==> src/rtl/sos_pkg.sv <==
// Shared types and default timing for the SOS Morse detector.
package sos_pkg;

  // Matcher progress: which letter of S-O-S is being collected.
  typedef enum logic [1:0] {
    IDLE = 2'd0,
    S1   = 2'd1,
    O    = 2'd2,
    S2   = 2'd3
  } state_t;

  // Classified mark.
  typedef enum logic [1:0] {
    SYM_DOT  = 2'd0,
    SYM_DASH = 2'd1,
    SYM_ERR  = 2'd2
  } sym_t;

  localparam int DOT_MAX_D  = 1;
  localparam int DASH_MIN_D = 2;
  localparam int DASH_MAX_D = 4;
  localparam int IDLE_GAP_D = 32;

  // Dot wins when the dot and dash windows overlap.
  function automatic sym_t classify(input int len, input int dot_max,
                                    input int dash_min, input int dash_max);
    if (len >= 1 && len <= dot_max) return SYM_DOT;
    if (len >= dash_min && len <= dash_max) return SYM_DASH;
    return SYM_ERR;
  endfunction

endpackage

==> src/rtl/sos_symbol_decoder.sv <==
// Measures mark/space run lengths on the serial line and classifies each
// finished mark as dot, dash or error. Also flags the edge where the
// space run reaches the idle gap so the matcher can drop partial progress.
module sos_symbol_decoder
  import sos_pkg::*;
#(
  parameter int DOT_MAX  = DOT_MAX_D,
  parameter int DASH_MIN = DASH_MIN_D,
  parameter int DASH_MAX = DASH_MAX_D,
  parameter int IDLE_GAP = IDLE_GAP_D,
  parameter int CNT_W    = 6
)(
  input  logic clk,
  input  logic rst,
  input  logic i_data,
  output logic o_sym_valid,
  output logic o_sym_dash,
  output logic o_sym_err,
  output logic o_gap_hit
);

  localparam logic [CNT_W-1:0] CNT_MAX = '1;
  localparam logic [CNT_W-1:0] GAP_M1  = CNT_W'(IDLE_GAP - 1);

  logic             r_d_q;
  logic [CNT_W-1:0] r_mark_cnt;
  logic [CNT_W-1:0] r_space_cnt;
  logic             r_sym_valid;
  logic             r_sym_dash;
  logic             r_sym_err;

  logic w_mark_end;
  sym_t w_sym;

  assign w_mark_end = r_d_q & ~i_data;
  assign w_sym      = classify(int'(r_mark_cnt), DOT_MAX, DASH_MIN, DASH_MAX);
  // Fires on the edge at which the space counter becomes IDLE_GAP; the
  // counter saturates above it, so this happens once per low run.
  assign o_gap_hit  = ~i_data & (r_space_cnt == GAP_M1);

  // Saturating run counters, previous sample and registered classification.
  always_ff @(posedge clk or posedge rst) begin
    if (rst) begin
      r_d_q       <= 1'b0;
      r_mark_cnt  <= '0;
      r_space_cnt <= '0;
      r_sym_valid <= 1'b0;
      r_sym_dash  <= 1'b0;
      r_sym_err   <= 1'b0;
    end else begin
      r_d_q <= i_data;
      if (i_data) begin
        if (r_mark_cnt != CNT_MAX) r_mark_cnt <= r_mark_cnt + 1'b1;
        r_space_cnt <= '0;
      end else begin
        if (r_space_cnt != CNT_MAX) r_space_cnt <= r_space_cnt + 1'b1;
        r_mark_cnt <= '0;
      end
      r_sym_valid <= w_mark_end;
      r_sym_dash  <= w_mark_end && (w_sym == SYM_DASH);
      r_sym_err   <= w_mark_end && (w_sym == SYM_ERR);
    end
  end

  assign o_sym_valid = r_sym_valid;
  assign o_sym_dash  = r_sym_dash;
  assign o_sym_err   = r_sym_err;

endmodule

==> src/rtl/sos_detector.sv <==
// SOS detector: decodes Morse marks from the serial line and pulses
// sos_detected for each non-overlapping dot*3 dash*3 dot*3 sequence.
// Optional det_count output enabled by macro SOS_DET_COUNT_EN.
module sos_detector
  import sos_pkg::*;
#(
  parameter int DOT_MAX  = DOT_MAX_D,
  parameter int DASH_MIN = DASH_MIN_D,
  parameter int DASH_MAX = DASH_MAX_D,
  parameter int IDLE_GAP = IDLE_GAP_D,
  parameter int CNT_W    = 6
)(
  input  logic       clk,
  input  logic       rst,
  input  logic       data_in,
  output logic       sym_valid,
  output logic       sym_dash,
  output logic       sym_err,
  output logic       sos_detected,
  output logic       busy
`ifdef SOS_DET_COUNT_EN
  ,
  output logic [7:0] det_count
`endif
);

  logic w_sym_valid, w_sym_dash, w_sym_err, w_gap_hit;

  sos_symbol_decoder #(
    .DOT_MAX (DOT_MAX),
    .DASH_MIN(DASH_MIN),
    .DASH_MAX(DASH_MAX),
    .IDLE_GAP(IDLE_GAP),
    .CNT_W   (CNT_W)
  ) u_dec (
    .clk        (clk),
    .rst        (rst),
    .i_data     (data_in),
    .o_sym_valid(w_sym_valid),
    .o_sym_dash (w_sym_dash),
    .o_sym_err  (w_sym_err),
    .o_gap_hit  (w_gap_hit)
  );

  state_t     r_state, w_state_nx;
  logic [1:0] r_cnt, w_cnt_nx;
  logic       w_det;

  // Matcher state register.
  always_ff @(posedge clk or posedge rst) begin
    if (rst) begin
      r_state <= IDLE;
      r_cnt   <= 2'd0;
    end else begin
      r_state <= w_state_nx;
      r_cnt   <= w_cnt_nx;
    end
  end

  // Next-state and detect pulse; only symbol events or the idle gap move it.
  always_comb begin
    w_state_nx = r_state;
    w_cnt_nx   = r_cnt;
    w_det      = 1'b0;
    if (w_gap_hit) begin
      w_state_nx = IDLE;
      w_cnt_nx   = 2'd0;
    end else if (w_sym_valid) begin
      if (w_sym_err) begin
        w_state_nx = IDLE;
        w_cnt_nx   = 2'd0;
      end else begin
        unique case (r_state)
          IDLE: begin
            if (!w_sym_dash) begin
              w_state_nx = S1;
              w_cnt_nx   = 2'd1;
            end
          end
          S1: begin
            if (!w_sym_dash) begin
              if (r_cnt != 2'd3) w_cnt_nx = r_cnt + 2'd1;
            end else if (r_cnt == 2'd3) begin
              w_state_nx = O;
              w_cnt_nx   = 2'd1;
            end else begin
              w_state_nx = IDLE;
              w_cnt_nx   = 2'd0;
            end
          end
          O: begin
            if (w_sym_dash) begin
              if (r_cnt != 2'd3) begin
                w_cnt_nx = r_cnt + 2'd1;
              end else begin
                w_state_nx = IDLE;
                w_cnt_nx   = 2'd0;
              end
            end else begin
              // A dot after a short O restarts a fresh S with this dot.
              w_state_nx = (r_cnt == 2'd3) ? S2 : S1;
              w_cnt_nx   = 2'd1;
            end
          end
          S2: begin
            if (!w_sym_dash && r_cnt != 2'd2) begin
              w_cnt_nx = r_cnt + 2'd1;
            end else begin
              w_det      = !w_sym_dash;
              w_state_nx = IDLE;
              w_cnt_nx   = 2'd0;
            end
          end
          default: begin
            w_state_nx = IDLE;
            w_cnt_nx   = 2'd0;
          end
        endcase
      end
    end
  end

  assign sym_valid    = w_sym_valid;
  assign sym_dash     = w_sym_dash;
  assign sym_err      = w_sym_err;
  assign sos_detected = w_det;
  assign busy         = (r_state != IDLE);

`ifdef SOS_DET_COUNT_EN
  logic [7:0] r_det_count;

  // Saturating count of detections.
  always_ff @(posedge clk or posedge rst) begin
    if (rst)                                r_det_count <= 8'd0;
    else if (w_det && r_det_count != 8'hFF) r_det_count <= r_det_count + 8'd1;
  end

  assign det_count = r_det_count;
`endif

endmodule

==> config.mk <==
export PLATFORM = asap7
export DESIGN_NAME = sos_detector
export DESIGN_NICKNAME = d
export VERILOG_FILES = /design/src/rtl/sos_pkg.sv /design/src/rtl/sos_symbol_decoder.sv /design/src/rtl/sos_detector.sv
export SDC_FILE = /design/constraint.sdc
export NUM_CORES = 1
export LEC_CHECK = 0
export ABC_AREA = 1
export BUFFER_PORTS_ARGS = -buffer_cell BUFx2_ASAP7_75t_R
export CORE_ASPECT_RATIO = 0.9
export CORE_MARGIN = 2
export CORE_UTILIZATION = 40
export CORNER = BC
export CTS_CLUSTER_DIAMETER = 8
export DETAILED_ROUTE_END_ITERATION = 12
export PLACE_DENSITY = 0.62
export SYNTH_ARGS = -nofsm -noshare
export SYNTH_HDL_FRONTEND = slang
export SYNTH_SLANG_ARGS = --single-unit
export TNS_END_PERCENT = 20
==> constraint.sdc <==
# times in ps, capacitances in fF
create_clock -name clk -period 281 [get_ports clk]
set_input_delay 42.15 -clock clk [delete_from_list [all_inputs] [get_ports clk]]
set_output_delay 42.15 -clock clk [all_outputs]
set_load 10 [all_outputs]
; After elaboration in Yosys (flattened, before gate mapping)
; Index checks and enable logic that the tools add are counted.
[classes]
add_sub_neg = 3
order_cmp = 4
n_eq_ne = 17
n_mux = 37
n_bitwise = 3
n_reduce_logical = 12
[op_table]
columns = operator, n
row1 = 2-bit two-way mux, 22
row2 = 6-bit two-way mux, 4
row3 = 2-bit case mux with 4 select lines, 2
row4 = "6-bit by 1-bit adder with 6-bit output, second input constant", 2
row5 = "6-bit inequality test, second input constant", 2
row6 = 1-bit two-way mux, 9
row7 = "2-bit equality test, second input constant", 4
row8 = "6-bit by 5-bit equality test with 1-bit output, second input constant", 1
row9 = "6-bit by 1-bit greater-or-equal comparator with 1-bit output, second input constant", 1
row10 = "6-bit by 2-bit greater-or-equal comparator with 1-bit output, second input constant", 1
row11 = "6-bit by 1-bit less-or-equal comparator with 1-bit output, second input constant", 1
row12 = "6-bit by 3-bit less-or-equal comparator with 1-bit output, second input constant", 1
row13 = 2-bit nonzero test, 3
row14 = 1-bit logical AND, 5
row15 = "5-bit by 2-bit inequality test with 1-bit output, second input constant", 1
row16 = "5-bit by 4-bit inequality test with 1-bit output, second input constant", 1
row17 = 5-bit AND reduction, 1
row18 = "2-bit by 1-bit equality test with 1-bit output, second input constant", 2
row19 = "2-bit inequality test, second input constant", 2
row20 = "4-bit by 1-bit inequality test with 1-bit output, second input constant", 1
row21 = "4-bit by 2-bit inequality test with 1-bit output, second input constant", 1
row22 = "4-bit by 3-bit inequality test with 1-bit output, second input constant", 1
row23 = 3-bit AND reduction, 1
row24 = "2-bit by 1-bit adder with 2-bit output, second input constant", 1
row25 = 5 further kinds, 6
[word_totals]
regBits = 20
output_inout_bits = 5
word_cells = 84

; Logic depth before layout (Yosys ltp)
; Gate-level depths: netlist of the first run.
[depth]
ltp_word = 8
ltp_mapped = 9

; By module
; A second synthesis of the first run with hierarchy kept.
[unflattened]
hier_cells = 158
area_unflattened_um2 = 21.855
[modules_own_cells]
columns = module, instances, cells_each, area_each_um2, seq_area_each_um2
row1 = sos_symbol_decoder, 1, 84, 13.035, 6.065
row2 = sos_detector, 1, 74, 8.821, 1.516

; Worst setup path before layout of the first run
; OpenSTA, ideal clock, no wires.
[synth_timing]
path_type = reg2out
startpoint = register u_dec.r_space_cnt[0]
endpoint = output port sos_detected
arrival_time_ps = 166.7
setup_slack_ps = 72.2
stages_incl_launch_ff = 6
cell_sequence = DFFASRHQNx1 NOR2x2 NAND3x2 OAI21x1 INVx4 AND3x1
[synth_via]
elab_chain_len = 3
[synth_rtl]
columns = item, line
row1 = "start, declared", sos_symbol_decoder.sv:27  ; logic [CNT_W-1:0] r_space_cnt;
row2 = "start signal, assigned", sos_symbol_decoder.sv:56  ; if (r_space_cnt != CNT_MAX) r_space_cnt <= r_space_cnt + 1'b1;
row3 = 6-bit by 5-bit equality test with 1-bit output, sos_symbol_decoder.sv:39  ; assign o_gap_hit = ~i_data & (r_space_cnt == GAP_M1);
row4 = 1-bit AND, sos_symbol_decoder.sv:39
row5 = 1-bit two-way mux, sos_detector.sv:65  ; if (w_gap_hit) begin
row6 = "end, declared", sos_detector.sv:19  ; output logic sos_detected,
; No other way between the ends.

; Worst setup path after layout of the first run
; Same ends and word-level chain as after synthesis.

==> reports/metrics.yaml, run 1 <==
outcome:
  status: "completed"
placement:
  pre_cts_ws_ps: 65.61
  routabilityCongestion: 0.5662
  port_buffers: 7
  dp.cells: 208
  dp_hpwl_um: 225
sta:
  hold_violations: 0
  relSlewSlack: 0.6234
  final.setup_skew_ps: 3.113
  whs_ps: 8.138
  worstMarginPinSlew_ps: 120.5
  layout_min_cycle_time_ps: 256.8
  timing.final.crit_share: 0.9137
  rsz0062_at_grt: "no"
  slew_viol_final: 0
  setup_slack_ps: 24.24
  finalSetupTns_ps: 0
  fmax_mhz: 3895
  setup_viol_count_final: 0
yosys:
  synth-xor-area-share: 0.008423
  yosysSeqAreaShare: 0.3982
  yosys-top-cells-area: "DFFASRHQNx1, NAND2x1, OAI21x1, NOR2x1, OA21x2"
  yosys.area_share.simple: 0.2833
  synthAdderAreaFrac: 0
  ys_types: 31
  synth_compound_area_frac: 0.2152
  avgSynthCellArea_um2: 0.1370
  async_flop_share: 1.000
  yosysWarnings: 1
  synth_commonest_cells: "DFFASRHQNx1, NAND2x1, INVx1, OAI21x1, NOR2x1"
  netlist_instances: 139
  syn-cell-area_um2: 19.04
  synth_top_area_frac: 0.3982
  ys_seq_elements: 20
  synth_comb_area_leader: "simple AND/OR/NAND/NOR gates"
  ys.flop_type: "DFFASRHQNx1"
  synth.largest_area_cell: "DFFASRHQNx1"
grt:
  grt_usage: 0.02934
  overflow: 0
  grt_use_m4: 0.01231
  grt_max_degree: 21
  use_m3: 0.05834
  grt_pass1_wl_um: 462
  grtUsagem2: 0.06543
  gr-max-usage-layer: "M2"
  grt_pass1_vias: 1089
floorplanning:
  die_x_um: 11.27
  core_um2: 44.60
  initial_utilization: 0.4269
  dieArea_um2: 118.9
  io_pins: 8
  rows: 23
  fp.dieH_um: 10.55
clock_network:
  clockRootBuffer: "BUFx2"
  postCtsSetupBuffers: 0
  clock_path_buffers: 2
  holdBufCountCts: 0
  cts_tree: "built"
  cts-resized-gates: 0
  cts_sinks: 20
  clkLatencyLatePin_ps: 35
  cts-buffers-inserted: 3
  clkTransAtPathRegs_ps: 26
  htreeDepth: 1
setup_path:
  worstPathMaxFanout: 5
  arrival_ps: 215
  worstPathRequired_ps: 239
  crit_path_start_kind: "flip-flop"
  crit_path_end_kind: "output port"
  r2r-end: "r_state[1]"
  crit_type: "reg2out"
  rrSetupSlack_ps: 98
  worstRegToRegCells: 9
  r2r-start: "r_state[1]"
power_and_ir_drop:
  p_leak_uw: 0.009904
  power_density_nw_per_um2: 12910
  p_total_uw: 280.0
  max-vdd-ir-drop_uv: 3077
cells_and_area:
  layout.cells.non_filler: 212
  diodes: 0
  synthToLayoutAreaGrowth_pct: 13.86
  final_layout_size_suffix_gt1_frac: 0.2470
  final_nets: 170
hold_path:
  holdCritStartpoint: "data_in"
  hold_class: "in2reg"
  holdPathStages: 1
  hold-path-endpoint: "u_dec.r_d_q"
drt:
  wl_per_cell_um: 1.283
  drt-initial-drc-count: 30
  wl_um: 272
  dr_total_vias: 1169
  via_per_inst: 5.514
  ant_nets: 0
  drc: 0
  drt_pre_antenna_iters: 2
flow_run:
  maxCapViolCount: 0
-- cells by family after synthesis --
logic type,after synthesis
simple gates,53
compound gates,36
buf+inv,28
flops,20
xor+xnor,1
other cells,1
-- worst max-delay path, stage by stage, from the launching register on --
cell and delay [ps]:
DFFASRHQNx1 55, NOR2x2 21, NAND3x2 20, OAI21x1 22
INVx4 14, AND3x1 19, BUFx2 26
-- metrics by stage --
stage | instance area [um2] | utilization
detailed placement | 21.39 | 0.4796
global placement | 21.39 | 0.4796
finish | 21.68 | 0.4861
global route | 21.68 | 0.4861
floorplan | 19.87 | -
CTS | 21.68 | 0.4861
-- state kept, by name, indices dropped and copies added, names as in the netlist --
signal	cells
u_dec.r_mark_cnt	6
u_dec.r_space_cnt	6
r_cnt	2
r_state	2
u_dec.o_sym_dash	1
u_dec.o_sym_err	1
u_dec.o_sym_valid	1
u_dec.r_d_q	1
-- how the worst max path moves through the flow --
stage | from | to | slack, ps | cells after the start
detailed placement | u_dec.r_space_cnt[0] | sos_detected | 66 | 6
finish | u_dec.r_space_cnt[0] | sos_detected | 24 | 6
global placement | u_dec.r_space_cnt[0] | sos_detected | 68 | 6
global route | u_dec.r_space_cnt[0] | sos_detected | 16 | 6
floorplan | u_dec.r_space_cnt[0] | sos_detected | 72 | 5
CTS | u_dec.r_space_cnt[0] | sos_detected | 22 | 6
-- cell usage in the layout, fill, tap and decap left out, types with 2 or more instances in the layout --
cell and instances:
DFFASRHQNx1 20, AOI211x1 3, OAI21x1 15, INVx1 15
AOI21x1 4, INVx3 3, AO21x1 6, NOR2x2 2
OA21x2 7, OR4x1 2, TIEHIx1 20, BUFx2 10
AND3x1 4, INVx2 4, NOR2x1 13, NAND2x1 20
AND2x2 3, NAND2x2 4
-- where the power goes --
group,internal (uW),switching (uW)
Sequential,83.4,20.7
Combinational,48.5,76.6
Clock,16.5,34.3
Total,148,132
-- layout make-up --
type	count	area, um2
repair buffers	8	0.5978
fillers	250	22.92
clock inverters	1	0.07290
inverters	24	1.341
tie cells	20	0.8748
flip-flops and latches	20	7.582
well taps	46	1.341
multi-input cells	90	9.652
clock buffers	3	0.2187
-- layer usage --
metal	part of all wire	up-vias	routed length [um]
M1	-	475	-
M2	0.42	641	115
M3	0.49	47	134
M4	0.055	6	15
M5	0.022	0	6
M6	0	0	0
M7	0	-	0
Power figures use the tool's default switching activity.
==> inputs of run 2 (changes only) <==
==> constraint.sdc (replaced) <==
# times in ps, capacitances in fF
create_clock -name clk -period 318 [get_ports clk]
set_input_delay 31.8 -clock clk [delete_from_list [all_inputs] [get_ports clk]]
set_output_delay 31.8 -clock clk [all_outputs]
set_load 10 [all_outputs]
==> run 2 against run 1 <==
  * Utilization increased by 0.20 points
  * Routed wire length increased by 2.9%
  * Hold slack improved by 2.7 ps
  * Sequential power decreased by 12%
  * Non-clock buffer count unchanged
  * Critical endpoint unchanged
==> reports/metrics.yaml, run 2 (synthesized netlist as in run 1, its figures left out) <==
cells_and_area:
  final_layout_size_suffix_gt1_frac: 0.2470
  finish.instance_area_um2: 21.77
  fillCellCount: 248
  utilization: 0.4881
  final_nets: 170
  synthToLayoutAreaGrowth_pct: 14.32
  most-common-layout-cells: "NAND2x1, DFFASRHQNx1, TIEHIx1, INVx1, OAI21x1"
  reg_top3: "u_dec.r_mark_cnt x6, u_dec.r_space_cnt x6"
  diodes: 0
drt:
  drc: 0
  wl_per_cell_um: 1.321
  via_per_inst: 5.580
  ant_nets: 0
  drt_pre_antenna_iters: 4
  dr_total_vias: 1183
  wl_um: 280
  drt-initial-drc-count: 18
setup_path:
  slowest_delay_ps: 55
  rrSetupSlack_ps: 136
  path_cells: "NOR2x2, NAND3x2, OAI21x1, INVx4, AND3x1, BUFx2"
  crit_path_top_delay_cell: "DFFASRHQNx1"
  worstPathRequired_ps: 286
  r2r-end: "r_state[0]"
  r2r-start: "u_dec.r_space_cnt[0]"
  crit_path_end_kind: "output port"
  arrival_ps: 216
  worstPathMaxFanout: 5
  crit_end: "sos_detected"
  cp-startpoint: "u_dec.r_space_cnt[0]"
  worstRegToRegCells: 7
  crit_type: "reg2out"
  crit_path_start_kind: "flip-flop"
sta:
  timing.final.crit_share: 0.7779
  hold_violations: 0
  worstMarginPinSlew_ps: 118.5
  whs_ps: 10.84
  finalSetupTns_ps: 0
  layout_min_cycle_time_ps: 247.4
  setup_slack_ps: 70.63
  slew_viol_final: 0
  fmax_mhz: 4043
  setup_viol_count_final: 0
  rsz0062_at_grt: "no"
  relSlewSlack: 0.6298
  final.setup_skew_ps: 2.943
grt:
  grt_use_m4: 0.01163
  grtUsagem2: 0.06808
  grt_pass1_vias: 1103
  overflow: 0
  grt_pass1_wl_um: 476
  use_m3: 0.05937
  grt_max_degree: 21
  grt_usage: 0.03010
  gr-max-usage-layer: "M2"
placement:
  dp_hpwl_um: 230
  placed_area_um2: 21.30
  pre_cts_ws_ps: 100.9
  routabilityCongestion: 0.5656
  port_buffers: 7
power_and_ir_drop:
  power_frac_seq: 0.355
  intPower_uw: 143.3
  max-vdd-ir-drop_uv: 2722
  clock_power_share: 0.216
  p_leak_uw: 0.009986
  combPwrFrac: 0.429
  p_sw_frac: 0.4447
  p_sw_uw: 114.8
  power_density_nw_per_um2: 11860
outcome:
  status: "completed"
floorplanning:
  core_um2: 44.60
  rows: 23
  dieArea_um2: 118.9
  io_pins: 8
  initial_utilization: 0.4269
  die_x_um: 11.27
  fp.dieH_um: 10.55
clock_network:
  cts-resized-gates: 0
  holdBufCountCts: 1
  clock_path_buffers: 2
  cts_sinks: 20
  clkLatencyLatePin_ps: 34
  cts_tree: "built"
  cts-buffers-inserted: 3
  clockRootBuffer: "BUFx2"
  htreeDepth: 1
  clkTransAtPathRegs_ps: 25
  postCtsSetupBuffers: 0
flow_run:
  maxCapViolCount: 0
hold_path:
  hold_class: "in2reg"
-- run 2: area by class of cell --
cell class	count	area, um2	area share
Clock buffer	4	0.3937	0.01808
Inverter	24	1.341	0.06162
Multi-Input combinational cell	90	9.652	0.4434
Sequential cell	20	7.582	0.3483
Tap cell	46	1.341	0.06162
Tie cell	20	0.8748	0.04019
Timing Repair Buffer	8	0.5832	0.02679
-- run 2: metrics by stage --
step	power (uW)	cells
floorplan	196.3	158
global placement	204.5	207
detailed placement	204.8	207
CTS	260.4	212
global route	268.9	212
finish	258.2	212
-- run 2: routing by layer --
layer | vias to the layer above | wire length (um)
M1 | 475 | -
M2 | 661 | 115
M3 | 39 | 140
M4 | 8 | 16
M5 | 0 | 7
M6 | 0 | 0
M7 | - | 0
-- run 2: worst max-delay path: cells and delay by family, from the launching register on --
family / cells / cell delay (ps)
AO/OA/AOI/OAI: 1 / 22
buffers and inverters: 2 / 40
flip-flops: 1 / 55
AND/OR/NAND/NOR: 3 / 61
-- run 2: power groups by stage --
stage          Combinational (uW)  Sequential (uW)  Clock (uW)
2_1_floorplan                 108             88.1           0
3_5_place_dp                  111             94.0           0
6_report                      111             91.7        55.7
5_1_grt                       116             92.6        59.9
3_3_place_gp                  111             93.8           0
4_1_cts                       111             91.9        57.3
-- run 2: worst min-delay path by stage --
stage | to | slack, ps | startpoint | depth (start not counted)
after CTS | u_dec.r_d_q | 10 | data_in | 2
after global placement | u_dec.r_d_q | 38 | data_in | 1
after detailed placement | u_dec.r_d_q | 39 | data_in | 1
after floorplan | u_dec.r_d_q | 22 | data_in | 0
after global routing | u_dec.r_d_q | 10 | data_in | 2
final | u_dec.r_d_q | 11 | data_in | 2
